<file path="src/rtl/hazard_pkg.sv">
// Shared types and helpers for the pipeline hazard/stall controller.
package hazard_pkg;

    typedef enum logic [1:0] {
        FWD_RF = 2'b00,
        FWD_W  = 2'b01,
        FWD_M  = 2'b10
    } fwd_sel_t;

    typedef enum logic {
        RUN      = 1'b0,
        MDU_BUSY = 1'b1
    } hz_state_t;

    localparam logic [4:0] REG_ZERO = 5'd0;

    // True when a writing producer targets the given source register ($0 never matches).
    function automatic logic reg_match(input logic       we,
                                       input logic [4:0] dst,
                                       input logic [4:0] src);
        return we && (dst != REG_ZERO) && (dst == src);
    endfunction

endpackage

</file>
<file path="src/rtl/fwd_unit.sv">
// EX-stage forwarding-mux select pair; M has priority over W.
module fwd_unit
    import hazard_pkg::*;
(
    input  logic [4:0] register_s_e,
    input  logic [4:0] register_t_e,
    input  logic [4:0] write_reg_m,
    input  logic       reg_write_m,
    input  logic [4:0] write_reg_w,
    input  logic       reg_write_w,
    output fwd_sel_t   forward_a_e,
    output fwd_sel_t   forward_b_e
);

    // Select the youngest producer for each EX source operand.
    always_comb begin
        forward_a_e = FWD_RF;
        forward_b_e = FWD_RF;
        if (reg_match(reg_write_m, write_reg_m, register_s_e)) begin
            forward_a_e = FWD_M;
        end else if (reg_match(reg_write_w, write_reg_w, register_s_e)) begin
            forward_a_e = FWD_W;
        end else begin
            forward_a_e = FWD_RF;
        end
        if (reg_match(reg_write_m, write_reg_m, register_t_e)) begin
            forward_b_e = FWD_M;
        end else if (reg_match(reg_write_w, write_reg_w, register_t_e)) begin
            forward_b_e = FWD_W;
        end else begin
            forward_b_e = FWD_RF;
        end
    end

endmodule

</file>
<file path="src/rtl/hazard_stall_ctrl.sv">
// Stall/flush sequencer for the 5-stage core: load-use/RAW stalls, branch squash, MDU hold.
// Optional feature macro: FORWARDING_EN (EX forwarding; only load-use then stalls).
module hazard_stall_ctrl
    import hazard_pkg::*;
#(
    parameter int MDU_LATENCY = 4,
    parameter int CNT_W       = 32
) (
    input  logic             clk,
    input  logic             reset,
    input  logic [4:0]       register_s_d,
    input  logic [4:0]       register_t_d,
    input  logic [4:0]       register_s_e,
    input  logic [4:0]       register_t_e,
    input  logic [4:0]       write_reg_e,
    input  logic             reg_write_e,
    input  logic             mem_rd_en_e,
    input  logic [4:0]       write_reg_m,
    input  logic             reg_write_m,
    input  logic [4:0]       write_reg_w,
    input  logic             reg_write_w,
    input  logic             branch_taken_d,
    input  logic             mdu_start_e,
    output logic             stall_f,
    output logic             stall_d,
    output logic             flush_d,
    output logic             stall_e,
    output logic             flush_e,
    output logic             flush_m,
    output logic [1:0]       forward_a_e,
    output logic [1:0]       forward_b_e,
    output logic             mdu_busy,
    output logic [CNT_W-1:0] stall_cycles
);

    localparam int             CW        = (MDU_LATENCY > 2) ? $clog2(MDU_LATENCY) : 1;
    localparam logic           MDU_MULTI = (MDU_LATENCY > 1);
    localparam logic [CW-1:0]  CNT_LOAD  = CW'((MDU_LATENCY > 1) ? (MDU_LATENCY - 2) : 0);
    localparam logic [CNT_W-1:0] STALL_MAX = {CNT_W{1'b1}};

    hz_state_t        state_q, state_d;
    logic [CW-1:0]    cnt_q, cnt_d;
    logic [CNT_W-1:0] stall_cnt_q, stall_cnt_d;

    logic     busy_s;
    logic     load_use_s;
    logic     raw_s;
    logic     hazard_s;
    fwd_sel_t fwd_a_s;
    fwd_sel_t fwd_b_s;

    assign busy_s     = (state_q == MDU_BUSY);
    assign load_use_s = mem_rd_en_e && (write_reg_e != REG_ZERO) &&
                        ((write_reg_e == register_s_d) || (write_reg_e == register_t_d));
    assign hazard_s   = load_use_s || raw_s;

`ifdef FORWARDING_EN
    logic unused_nofwd_s;

    assign raw_s          = 1'b0;
    assign unused_nofwd_s = reg_write_e;

    fwd_unit u_fwd_unit (
        .register_s_e (register_s_e),
        .register_t_e (register_t_e),
        .write_reg_m  (write_reg_m),
        .reg_write_m  (reg_write_m),
        .write_reg_w  (write_reg_w),
        .reg_write_w  (reg_write_w),
        .forward_a_e  (fwd_a_s),
        .forward_b_e  (fwd_b_s)
    );
`else
    logic unused_fwd_s;

    // Without forwarding, D must wait until an E or M producer has reached W.
    assign raw_s = reg_match(reg_write_e, write_reg_e, register_s_d) ||
                   reg_match(reg_write_e, write_reg_e, register_t_d) ||
                   reg_match(reg_write_m, write_reg_m, register_s_d) ||
                   reg_match(reg_write_m, write_reg_m, register_t_d);
    assign fwd_a_s      = FWD_RF;
    assign fwd_b_s      = FWD_RF;
    assign unused_fwd_s = ^{register_s_e, register_t_e, write_reg_w, reg_write_w};
`endif

    // MDU occupancy FSM and down-counter next state; new starts are ignored while busy.
    always_comb begin
        state_d = state_q;
        cnt_d   = cnt_q;
        case (state_q)
            RUN: begin
                if (mdu_start_e && MDU_MULTI) begin
                    state_d = MDU_BUSY;
                    cnt_d   = CNT_LOAD;
                end else begin
                    state_d = RUN;
                end
            end
            MDU_BUSY: begin
                if (cnt_q == {CW{1'b0}}) begin
                    state_d = RUN;
                end else begin
                    cnt_d = cnt_q - CW'(1);
                end
            end
            default: begin
                state_d = RUN;
                cnt_d   = {CW{1'b0}};
            end
        endcase
    end

    // Saturating count of cycles in which D is held.
    always_comb begin
        stall_cnt_d = stall_cnt_q;
        if ((busy_s || hazard_s) && (stall_cnt_q != STALL_MAX)) begin
            stall_cnt_d = stall_cnt_q + CNT_W'(1);
        end else begin
            stall_cnt_d = stall_cnt_q;
        end
    end

    // State, MDU counter and performance counter registers.
    always_ff @(posedge clk) begin
        if (reset) begin
            state_q     <= RUN;
            cnt_q       <= {CW{1'b0}};
            stall_cnt_q <= {CNT_W{1'b0}};
        end else begin
            state_q     <= state_d;
            cnt_q       <= cnt_d;
            stall_cnt_q <= stall_cnt_d;
        end
    end

    // Pipeline controls: MDU hold beats hazard stall beats branch flush; all quiet in reset.
    always_comb begin
        stall_f      = 1'b0;
        stall_d      = 1'b0;
        flush_d      = 1'b0;
        stall_e      = 1'b0;
        flush_e      = 1'b0;
        flush_m      = 1'b0;
        forward_a_e  = 2'b00;
        forward_b_e  = 2'b00;
        mdu_busy     = 1'b0;
        stall_cycles = {CNT_W{1'b0}};
        if (reset) begin
            stall_cycles = {CNT_W{1'b0}};
        end else begin
            forward_a_e  = fwd_a_s;
            forward_b_e  = fwd_b_s;
            mdu_busy     = busy_s;
            stall_cycles = stall_cnt_q;
            if (busy_s) begin
                stall_f = 1'b1;
                stall_d = 1'b1;
                stall_e = 1'b1;
                flush_m = 1'b1;
            end else if (hazard_s) begin
                stall_f = 1'b1;
                stall_d = 1'b1;
                flush_e = 1'b1;
            end else begin
                flush_d = branch_taken_d;
            end
        end
    end

endmodule

</file>
<file path="config.mk">
export PLATFORM = asap7
export DESIGN_NAME = hazard_stall_ctrl
export DESIGN_NICKNAME = d
export VERILOG_FILES = /design/src/rtl/hazard_pkg.sv /design/src/rtl/fwd_unit.sv /design/src/rtl/hazard_stall_ctrl.sv
export SDC_FILE = /design/constraint.sdc
export NUM_CORES = 1
export LEC_CHECK = 0
export ABC_AREA = 1
export BUFFER_PORTS_ARGS = -buffer_cell BUFx2_ASAP7_75t_R
export CORE_MARGIN = 3
export CORE_UTILIZATION = 35
export CORNER = TC
export DETAILED_ROUTE_END_ITERATION = 12
export PLACE_DENSITY = 0.65
export SETUP_SLACK_MARGIN = 20.0
export SLEW_MARGIN = 30
export SYNTH_ARGS = -nofsm -noshare
export SYNTH_HDL_FRONTEND = slang
export SYNTH_HIERARCHICAL = 1
export SYNTH_MINIMUM_KEEP_SIZE = 0
export SYNTH_SLANG_ARGS = --single-unit
</file>
<file path="constraint.sdc">
# times in ps, capacitances in fF
create_clock -name clk -period 435 [get_ports clk]
set_input_delay 87 -clock clk [delete_from_list [all_inputs] [get_ports clk]]
set_output_delay 87 -clock clk [all_outputs]
set_load 3 [all_outputs]
</file>
After elaboration in Yosys (flattened, before gate mapping)
Cells that the tools add are included.
{"block": "classes", "n_eq_ne": 7, "n_shift": 0, "n_addsub": 2, "n_lt_le_gt_ge": 0, "n_reduce_logical": 19, "div": 0, "mux": 18, "n_mul": 0, "n_bitwise": 1}
{"op": "$add A32 B1 Y32 const B", "count": 1}
{"op": "$mux W32", "count": 1}
{"op": "$ne A32 B32 Y1 const B", "count": 1}
{"op": "$eq A5 B5 Y1", "count": 4}
{"op": "$mux W1", "count": 13}
{"op": "$reduce_bool A5 Y1", "count": 2}
{"op": "$logic_and A1 B1 Y1", "count": 9}
{"op": "$logic_or A1 B1 Y1", "count": 6}
{"op": "$mux W2", "count": 2}
{"op": "$ne A2 B2 Y1 const B", "count": 2}
{"op": "$pmux W2 S2", "count": 1}
{"op": "$logic_not A2 Y1", "count": 1}
{"op": "$pmux W1 S2", "count": 1}
{"op": "$reduce_and A2 Y1", "count": 1}
{"op": "$sub A2 B1 Y2 const B", "count": 1}
{"op": "$not A1 Y1", "count": 1}
{"block": "word_totals", "ff_bits": 35, "romBits": 0, "wordCells": 50, "n_memories": 0, "latchBits": 0, "ram_bits": 0, "output_inout_bits": 43}

Depth between registers and ports, before layout
Gate-level depths: netlist of run 1.
{"block": "depth", "ltp_word": 10, "ltp_mapped": 11, "depth_no_buf": 10}

Worst setup path after synthesis of run 1
OpenSTA, ideal clock, no wires.
{"block": "synth_path", "path_type": "input to output", "startpoint": "in write_reg_e[1]", "endpoint": "out stall_f", "setup_slack_ps": 35.4, "cell_stages": 9, "required_ps": 348.0, "t_arrival_ps": 312.6, "cell_sequence": "XOR2x2 -> NOR2x1 -> NAND3x1 -> AOI21x1 -> NOR3x1 -> BUFx2 -> BUFx3 -> NOR2x1 -> BUFx2"}
{"block": "synth_between", "elab_chain_len": 10, "elab_cells_between_ends": 16, "cone_classes": "2 x eq/ne; 3 x mux; 11 x reduce/logical"}
{"element": "start, declared", "line_no": "hazard_stall_ctrl.sv:15", "text": "input logic [4:0] write_reg_e,"}
{"element": "$reduce_bool A5 Y1", "line_no": "hazard_pkg.sv:21, hazard_stall_ctrl.sv:53"}
{"element": "$logic_and A1 B1 Y1 (2 in series)", "line_no": "hazard_pkg.sv:21", "text": "return we && (dst != REG_ZERO) && (dst == src);"}
{"element": "$logic_or A1 B1 Y1", "line_no": "hazard_stall_ctrl.sv:77", "text": "assign raw_s = reg_match(reg_write_e, write_reg_e, register_s_d) ||"}
{"element": "$logic_or A1 B1 Y1", "line_no": "hazard_stall_ctrl.sv:78", "text": "reg_match(reg_write_e, write_reg_e, register_t_d) ||"}
{"element": "$logic_or A1 B1 Y1", "line_no": "hazard_stall_ctrl.sv:79", "text": "reg_match(reg_write_m, write_reg_m, register_s_d) ||"}
{"element": "$logic_or A1 B1 Y1 (*)", "line_no": "hazard_stall_ctrl.sv:55", "text": "assign hazard_s = load_use_s || raw_s;"}
{"element": "$mux W1 (*) (3 in series)"}
{"element": "end, declared", "line_no": "hazard_stall_ctrl.sv:24", "text": "output logic stall_f,"}
Every way passes the cells marked *; elsewhere a longest branch is shown, timed or not.

Worst setup path in the final report of run 1
{"block": "layout_path", "startpoint": "in write_reg_e[1]", "endpoint": "out flush_d"}
{"block": "layout_between", "elab_chain_len": 10, "elab_cells_between_ends": 16, "cone_classes": "2 x eq/ne; 3 x mux; 11 x reduce/logical"}
{"element": "$reduce_bool A5 Y1", "line_no": "hazard_pkg.sv:21, hazard_stall_ctrl.sv:53"}
{"element": "$logic_and A1 B1 Y1 (2 in series)", "line_no": "hazard_pkg.sv:21"}
{"element": "$logic_or A1 B1 Y1", "line_no": "hazard_stall_ctrl.sv:77"}
{"element": "$logic_or A1 B1 Y1", "line_no": "hazard_stall_ctrl.sv:78"}
{"element": "$logic_or A1 B1 Y1", "line_no": "hazard_stall_ctrl.sv:79"}
{"element": "$logic_or A1 B1 Y1 (*)", "line_no": "hazard_stall_ctrl.sv:55"}
{"element": "$mux W1 (*)", "line_no": "hazard_stall_ctrl.sv:160", "text": "end else if (hazard_s) begin"}
{"element": "$mux W1 (*)", "line_no": "hazard_stall_ctrl.sv:155", "text": "if (busy_s) begin"}
{"element": "$mux W1 (*)", "line_no": "hazard_stall_ctrl.sv:148", "text": "if (reset) begin"}
{"element": "end, declared", "line_no": "hazard_stall_ctrl.sv:26", "text": "output logic flush_d,"}
Marks and branches as above.

==> results.yml, run 1 <==
global_routing:
  grt_pass1_wl_um: 1590
  globalRouteOverflowTotal: 0
  grt_usage: 0.0400
  grt_pass1_vias: 3206
  grt_max_degree: 35
synthesis:
  yosysTopAreaCellShare: 0.220
  synth_comb_area_leader: "simple AND/OR/NAND/NOR gates"
  synth_ff_type: "DFFHQNx1"
  synth_area_per_cell_um2: 0.115
  synth-simple-area-share: 0.399
  synth_top_area_cell: "DFFHQNx1"
  synth-async-reset-ratio: 0
  ys_warn_count: 32
  ys_ff_latch: 35
  netlist-cell-type-count: 28
  synth_common_cells: "NOR2x1, INVx1, DFFHQNx1"
  syn-cell-area_um2: 46.4
  synth_most_common_cell: "NOR2x1"
  synth-compound-area-share: 0.184
  synthTopCellsByArea: "DFFHQNx1, NOR2x1, XOR2x2, AOI21x1, OAI21x1"
  synthXorXnorAreaFrac: 0.107
  synth_cells: 404
  yosysSeqAreaShare: 0.220
  synth_fa_ha_area_frac: 0
routing:
  ant_nets: 0
  wl_m2_um: 366
  route.detailed.drc: 0
  wl_m4_um: 136
  wire_per_inst_um: 1.86
  num_vias: 3277
  wl_m3_um: 471
  drt-initial-drc-count: 76
  dr.max_layer_used: "M5"
  vias_per_cell: 6.01
  drt_first_pass_iters: 4
  wl_um: 1010
clock_network:
  hold_buffers: 0
  clockBufferDepth: 2
  clk_latency_ps: 56
  cts_root_buffer: "BUFx4"
  clk_pin_slew_ps: 21
  cts_sinks: 35
  cts_setup_buffers: 0
  cts_tree: "done"
  cts_resized: 0
  numCtsBuffers: 5
  cts_htree_levels: 2
setup_path:
  timing.critical_path.buf_inv: 2
  rrSetupSlack_ps: 83
  cpPeakStageDelay_ps: 41
  critPathCaptureType: "output pin"
  crit_start: "write_reg_e[1]"
  critical_path_required_ps: 348
  worstSetupStartpointType: "input pin"
  cp_common_cell: "BUFx2"
  rr_startpoint: "stall_cnt_q[3]$_SDFFE_PP0P_"
  path_delay_family: "simple AND/OR/NAND/NOR gates"
  path_max_fanout: 6
  critical_path_class: "input pin to output pin"
  slowest_stage: "NOR3x1"
  critPathArrivalTime_ps: 299
  worstPathCellList: "BUFx2, XOR2x2, NOR2x1, NAND3x1, AOI21x1, NOR3x1, AND3x1, BUFx2"
placement:
  finalWeightedCongestion: 0.550
  place.port_buffers: 65
  pre_cts_ws_ps: 48.3
  dp_hpwl_um: 865
  placed_cells: 537
sta:
  final.setup.tns_ps: 0
  setup_viol: 0
  slew_violations: 0
  tightest_slew_ps: 157
  setup_ws_ps: 49.2
  fin_crit_ps: 386
  skew_ps: 3.59
  fmax_ghz: 2.59
  hold_slack_ps: 60.0
  hold_viol_final: 0
  rsz0062_at_grt: "false"
  period_share: 0.887
  slew_headroom: 0.510
cells_and_area:
  utilization: 0.420
  fillCellCount: 668
  area_growth_pct: 14.6
  instances_no_fill: 545
  antennaDiodeCount: 0
  layout-drive-gt1-share: 0.300
  nNetsFinal: 505
floorplan:
  die_h_um: 17.5
  start_util: 0.366
  pin_count: 86
  core_area_um2: 127
  dieArea_um2: 307
  dieWidth_um: 17.5
  rows: 41
power_and_ir_drop:
  pwr-share-clk: 0.309
  p_leak_nw: 43.4
  power_switching_uw: 64.9
  sequentialPowerShare: 0.456
  cellPowerDensity_mw_per_mm2: 4080
  intPower_uw: 152
  p_sw_frac: 0.299
  power_frac_comb: 0.235
  irDropWorstVdd_uv: 1260
run:
  maxCapViolCount: 0
status:
  status: "finished clean"
min_path:
  min_from: "stall_cnt_q[31]$_SDFFE_PP0P_"
  hp-class: "flip-flop to flip-flop"
## cell type report
class | instances | area (um2) | area share
clock buffer | 8 | 0.860 | 0.0162
inverter | 49 | 2.16 | 0.0406
multi-input combinational | 295 | 32.0 | 0.603
sequential | 35 | 10.2 | 0.192
tap | 82 | 2.39 | 0.0450
tie | 4 | 0.175 | 0.00329
timing repair buffer | 72 | 5.35 | 0.101
## stage by stage
stage	total power [mW]	instance area, um2
after CTS	0.219	53.2
after detailed placement	0.155	52.3
final	0.217	53.2
after floorplan	0.145	46.5
after global placement	0.154	52.3
after global routing	0.224	53.2
## power by group through the flow
| stage | Combinational [mW] | Sequential (mW) | Clock [mW] |
|---|---|---|---|
| 3_5_place_dp | 0.0518 | 0.103 | 0 |
| 6_report | 0.0510 | 0.0990 | 0.0671 |
| 2_1_floorplan | 0.0428 | 0.102 | 0 |
| 5_1_grt | 0.0538 | 0.0992 | 0.0707 |
| 3_3_place_gp | 0.0514 | 0.103 | 0 |
| 4_1_cts | 0.0518 | 0.0991 | 0.0682 |
## kinds of logic (layout without fill, tap and decap cells)
kind of cell | count (synthesis) | in the layout
other | 1 | 4
and+or+nand+nor | 188 | 188
DFF | 35 | 35
buffers and inverters | 73 | 129
xor gates and xnor gates | 31 | 31
AOI/OAI and AO/OA | 76 | 76
## sequential cells by signal (all words and copies together) (netlist names)
signal,flops
busy_s,1
cnt_q,2
stall_cnt_q,32
## placed cells by master (no fill, tap or decap), drive strengths merged
cell,Yosys,final
OA21,9,9
NOR2,96,96
INV,49,49
XOR2,27,27
AO21,9,9
OR4,2,2
OR3,2,2
NOR3,9,9
NAND3,12,12
AND2,8,8
AOI21,29,29
OR2,3,3
AOI211,1,1
TIELO,1,4
AND4,3,3
NAND2,36,36
AND3,17,17
AO22,1,1
BUF,24,80
XNOR2,4,4
DFFHQN,35,35
OAI21,27,27
## path summary, 6_finish.rpt
path                                   to  cells after the start
max                               flush_d                      8
min          stall_cnt_q[31]$_SDFFE_PP0P_                      1
max reg2reg  stall_cnt_q[28]$_SDFFE_PP0P_                      9
min reg2reg  stall_cnt_q[31]$_SDFFE_PP0P_                      1
## routing by layer
metal,up-vias,track usage
M1,1376,-
M2,1714,0.0778
M3,152,0.0791
M4,35,0.0276
M5,0,0.0110
M6,0,0
M7,-,0
## worst reg2reg max path, stage by stage, from the launching register on
cell and delay [ps]:
DFFHQNx1 75, NOR2x1 32, AND4x1 51, NAND2x2 21, NOR2x2 39, BUFx3 49
NOR3x1 30, INVx1 15, NOR2x1 13, NOR3x1 16
No activity file was read; power rests on OpenSTA's default activity.
==> inputs of run 2 (changes only) <==
- CORE_ASPECT_RATIO: default -> 0.9
- REMOVE_ABC_BUFFERS: default -> 1
==> run 2 against run 1 <==
Compared with the run above: count of clock-buffer cells in the layout is 2 lower; largest cell class unchanged; sequential share of layout area is 0.069 points higher; worst setup slack better by 22 ps; die area hardly changed; fmax is 6.1% higher; combinational power is 1% higher; cell count is 0.92% lower.
==> results.yml, run 2 (synthesis results as in run 1) <==
routing:
  wl_m4_um: 177
  dr.max_layer_used: "M5"
  vias_per_cell: 6.09
  wl_um: 1030
  wire_per_inst_um: 1.90
  route.detailed.drc: 0
  drt_first_pass_iters: 2
  wl_m3_um: 431
  wl_m2_um: 392
  ant_nets: 0
  drt-initial-drc-count: 53
  num_vias: 3289
cells_and_area:
  final_common_cell: "NOR2x1"
  nNetsFinal: 506
  mostFrequentLayoutCells: "NOR2x1, BUFx2, INVx1, DFFHQNx1, NAND2x1"
  largest_register_ffs: 32
  layout-drive-gt1-share: 0.299
  fillCellCount: 700
  antennaDiodeCount: 0
  regMostFlops: "stall_cnt_q"
  area_growth_pct: 14.2
setup_path:
  slowest_stage: "XOR2x2"
  timing.critical_path.buf_inv: 2
  worstSetupStartpointType: "input pin"
  worstPathCellList: "BUFx2, XOR2x2, NOR2x1, NAND3x1, AOI21x1, NOR3x1, NOR2x1, BUFx2"
  critical_path_required_ps: 348
  critPathArrivalTime_ps: 277
  path_max_fanout: 3
  cpPeakStageDelay_ps: 36
  path_delay_family: "simple AND/OR/NAND/NOR gates"
  critPathCaptureType: "output pin"
  critical_path_class: "input pin to output pin"
power_and_ir_drop:
  pwr-share-clk: 0.261
  power_frac_comb: 0.253
  sequentialPowerShare: 0.486
  power_switching_uw: 62.8
  cellPowerDensity_mw_per_mm2: 3850
  irDropWorstVdd_uv: 980
  p_sw_frac: 0.308
  intPower_uw: 141
  p_total_uw: 204
  p_leak_nw: 43.4
placement:
  dp_hpwl_um: 860
  place.port_buffers: 65
  pre_cts_ws_ps: 67.4
  finalWeightedCongestion: 0.525
floorplan:
  die_h_um: 16.9
  start_util: 0.364
  dieWidth_um: 18.1
  dieArea_um2: 307
  rows: 39
  pin_count: 86
  core_area_um2: 127
status:
  status: "finished clean"
global_routing:
  grt_pass1_wl_um: 1610
  grt_pass1_vias: 3192
  grt_max_degree: 36
  globalRouteOverflowTotal: 0
  grt_usage: 0.0403
clock_network:
  clockBufferDepth: 2
  cts_tree: "done"
  cts_resized: 0
  cts_htree_levels: 2
  clk_latency_ps: 55
  cts_sinks: 35
  cts_setup_buffers: 0
  hold_buffers: 0
  clk_pin_slew_ps: 21
  numCtsBuffers: 5
  cts_root_buffer: "BUFx4"
sta:
  fmax_ghz: 2.75
  final.setup.tns_ps: 0
  fin_crit_ps: 364
  setup_viol: 0
  slew_violations: 0
  slew_headroom: 0.689
  tightest_slew_ps: 99.4
  hold_viol_final: 0
  period_share: 0.836
  setup_ws_ps: 71.5
  skew_ps: 3.00
  rsz0062_at_grt: "false"
run:
  maxCapViolCount: 0
min_path:
  hp-class: "flip-flop to flip-flop"
run 2: per-stage QoR:
| stage | hold WS (ps) | utilization | std cells | area (um2) |
|---|---|---|---|---|
| finish | 60.5 | 0.416 | 540 | 53.0 |
| global route | 62.6 | 0.416 | 540 | 53.0 |
| detailed placement | 60.8 | 0.412 | 534 | 52.4 |
| floorplan | 56.9 | - | 383 | 44.6 |
| CTS | 60.9 | 0.416 | 540 | 53.0 |
| global placement | 60.0 | 0.412 | 534 | 52.4 |
run 2: power by group through the flow:
stage / sequential, mW / combinational (mW) / clock [mW]
floorplan: 0.103 / 0.0343 / 0
global placement: 0.103 / 0.0517 / 0
detailed placement: 0.103 / 0.0523 / 0
CTS: 0.0991 / 0.0523 / 0.0550
global route: 0.0991 / 0.0545 / 0.0573
finish: 0.0991 / 0.0516 / 0.0533
run 2: area by class of cell:
class | count | area, um2 | area share
multi-input cells | 295 | 32.0 | 0.605
flip-flops and latches | 35 | 10.2 | 0.193
repair buffers | 73 | 5.55 | 0.105
well taps | 78 | 2.27 | 0.0429
inverters | 49 | 2.16 | 0.0407
clock buffers | 6 | 0.583 | 0.0110
tie cells | 4 | 0.175 | 0.00330
run 2: final timing paths:
kind,from,end,slack [ps],cells past startpoint
setup / recovery,write_reg_e[0],stall_f,71,8
hold / removal,stall_cnt_q[31]$_SDFFE_PP0P_,stall_cnt_q[31]$_SDFFE_PP0P_,60,1
setup reg to reg,stall_cnt_q[3]$_SDFFE_PP0P_,stall_cnt_q[10]$_SDFFE_PP0P_,77,8
hold reg to reg,stall_cnt_q[31]$_SDFFE_PP0P_,stall_cnt_q[31]$_SDFFE_PP0P_,60,1
run 2: worst register-to-register path: stages, from the launching register on:
cell      delay (ps)
DFFHQNx1          75
NOR2x1            33
AND4x1            50
NAND2x2           21
NOR2x2            48
NOR2x1            49
AND2x2            37
AO21x1            24
NOR2x1            10
run 2: layer usage:
metal / global-route usage / up-vias
M1: - / 1376
M2: 0.0839 / 1725
M3: 0.0721 / 157
M4: 0.0341 / 31
M5: 0.00789 / 0
M6: 0 / 0
M7: 0 / -
==> inputs of run 3 (changes only) <==
- ABC_AREA: 1 -> 0
- PLACE_DENSITY: 0.65 -> 0.69
- clock period: 435 -> 319 ps (I/O delays scaled with it)
==> run 3 against run 2 <==
Compared with the run above: the flow now finishes with violations (negative setup slack); sequential share of layout area is 0.79 points higher; global-route usage is 0.46 points higher; die area is 17% lower; largest power group unchanged.
==> results.yml, run 3 <==
status:
  status: "finished with violations"
  violations: "negative setup slack"
synthesis:
  yosysTopAreaCellShare: 0.293
  synth-async-reset-ratio: 0
  synthTopCellsByArea: "DFFHQNx1, NOR2x1, XNOR2x2, OR3x1, BUFx2"
  ys_ff_latch: 35
  syn-cell-area_um2: 34.9
  synth_common_cells: "NOR2x1, DFFHQNx1, INVx1, OR3x1"
  ys_warn_count: 32
  synth_ff_type: "DFFHQNx1"
  synth_top_area_cell: "DFFHQNx1"
  netlist-cell-type-count: 29
  synth_area_per_cell_um2: 0.122
  synth_cells: 285
  yosysSeqAreaShare: 0.293
  synth_most_common_cell: "NOR2x1"
floorplan:
  start_util: 0.363
  dieArea_um2: 256
  die_h_um: 15.5
  core_area_um2: 96.2
  dieWidth_um: 16.5
  rows: 34
  pin_count: 86
min_path:
  hp-class: "input pin to flip-flop"
  hold_path_depth: 3
  min_from: "mdu_start_e"
  min_to: "cnt_q[1]$_SDFFE_PP0P_"
setup_path:
  critPathArrivalTime_ps: 256
  rr_startpoint: "stall_cnt_q[23]$_SDFFE_PP0P_"
  rrSetupSlack_ps: 0.6
  critical_path_required_ps: 255
  r2r_cells: 7
  worstSetupStartpointType: "input pin"
  critical_path_class: "input pin to output pin"
  critPathCaptureType: "output pin"
  path_max_fanout: 3
  r2r-end: "stall_cnt_q[7]$_SDFFE_PP0P_"
sta:
  hold_viol_final: 0
  slew_violations: 0
  rsz0062_at_grt: "true"
  tightest_slew_ps: 76.6
  final.setup.tns_ps: -0.473
  skew_ps: 3.91
  hold_slack_ps: 33.4
  period_share: 1.00
  setup_ws_ps: -0.473
  fin_crit_ps: 319
  slew_headroom: 0.761
  setup_viol: 1
  fmax_ghz: 3.13
routing:
  drt-initial-drc-count: 75
  ant_nets: 0
  wire_per_inst_um: 2.01
  wl_m4_um: 183
  wl_um: 959
  route.detailed.drc: 0
  drt_first_pass_iters: 4
  num_vias: 3031
  wl_m3_um: 445
  wl_m2_um: 315
  dr.max_layer_used: "M5"
  vias_per_cell: 6.34
clock_network:
  cts_root_buffer: "BUFx2"
  cts_sinks: 35
  cts_tree: "done"
  numCtsBuffers: 5
  cts_htree_levels: 2
  clk_pin_slew_ps: 30
  clk_latency_ps: 51
  clockBufferDepth: 2
placement:
  dp_hpwl_um: 784
  place.port_buffers: 65
  pre_cts_ws_ps: -18.7
  finalWeightedCongestion: 0.548
  placed_cells: 457
  placed_area_um2: 45.5
cells_and_area:
  regMostFlops: "stall_cnt_q"
  largest_register_ffs: 32
  utilization: 0.529
  layout-drive-gt1-share: 0.468
  nNetsFinal: 454
  area_growth_pct: 45.9
  mostFrequentLayoutCells: "BUFx3, BUFx2, NOR2x1, DFFHQNx1"
  instances_no_fill: 478
  final_common_cell: "BUFx3"
  antennaDiodeCount: 0
  finalInstanceArea_um2: 50.9
global_routing:
  grt_pass1_wl_um: 1490
  grt_max_degree: 23
  grt_pass1_vias: 2978
  grt_usage: 0.0449
  globalRouteOverflowTotal: 0
power_and_ir_drop:
  p_leak_nw: 54.2
  cellPowerDensity_mw_per_mm2: 5360
  p_total_uw: 273
  irDropWorstVdd_uv: 2300
run:
  maxCapViolCount: 0
-- run 3: cell count changes after synthesis, moves of 18 or more --
cell,delta
NOR2x1,-53
XOR2x2,-27
NAND2x1,-26
OR3x1,+24
AOI21x1,-22
INVx1,-22
OAI21x1,-18
-- run 3: worst max path at each step --
stage,start,endpoint,cells past startpoint
final,write_reg_e[0],flush_e,7
after global routing,register_s_d[0],flush_e,7
after CTS,write_reg_e[0],flush_e,7
after detailed placement,write_reg_e[2],flush_d,8
after global placement,write_reg_e[2],flush_d,8
after floorplan,register_s_d[4],stall_cnt_q[17]$_SDFFE_PP0P_,6
-- run 3: where the power goes --
part           leakage [nW]  internal (mW)  switching [mW]
registers              7.68          0.131        0.000967
clock network         0.409         0.0192          0.0402
logic                  46.1         0.0454          0.0358
total                  54.2          0.196          0.0770
-- run 3: kinds of logic after synthesis --
logic type      after synthesis  synth area share
compound gates               51             0.175
xor+xnor                     20            0.0920
buf+inv                      47            0.0769
flops                        35             0.293
other cells                   1           0.00125
simple gates                131             0.362
-- run 3: cell type report --
type / count / area [um2]
inverters: 26 / 1.17
fillers: 494 / 45.3
flip-flops and latches: 35 / 10.2
tie cells: 4 / 0.175
repair buffers: 137 / 14.2
multi-input cells: 202 / 22.7
clock buffers: 6 / 0.437
well taps: 68 / 1.98
-- run 3: worst max-delay path, stage by stage --
cell and delay (ps):
BUFx12f 13, XNOR2x2 27, AND5x1 41, OA222x2 38
OR2x2 23, AND3x1 25, BUFx3 22
-- run 3: per-layer routing --
metal  GRT usage  up-vias
M7             0        -
M6             0        0
M5       0.00597        0
M4        0.0445       32
M3        0.0860      161
M2        0.0838     1586
M1             -     1252
-- run 3: repair_timing --
| item | 4_1_cts | 5_1_grt |
|---|---|---|
| hold buffers | 0 | 0 |
| gates resized for setup | 80 | 11 |
| setup endpoints to repair | 25 | 32 |
| gates cloned | 1 | 0 |
| setup buffers | 9 | 5 |
| pin swaps | 55 | 29 |
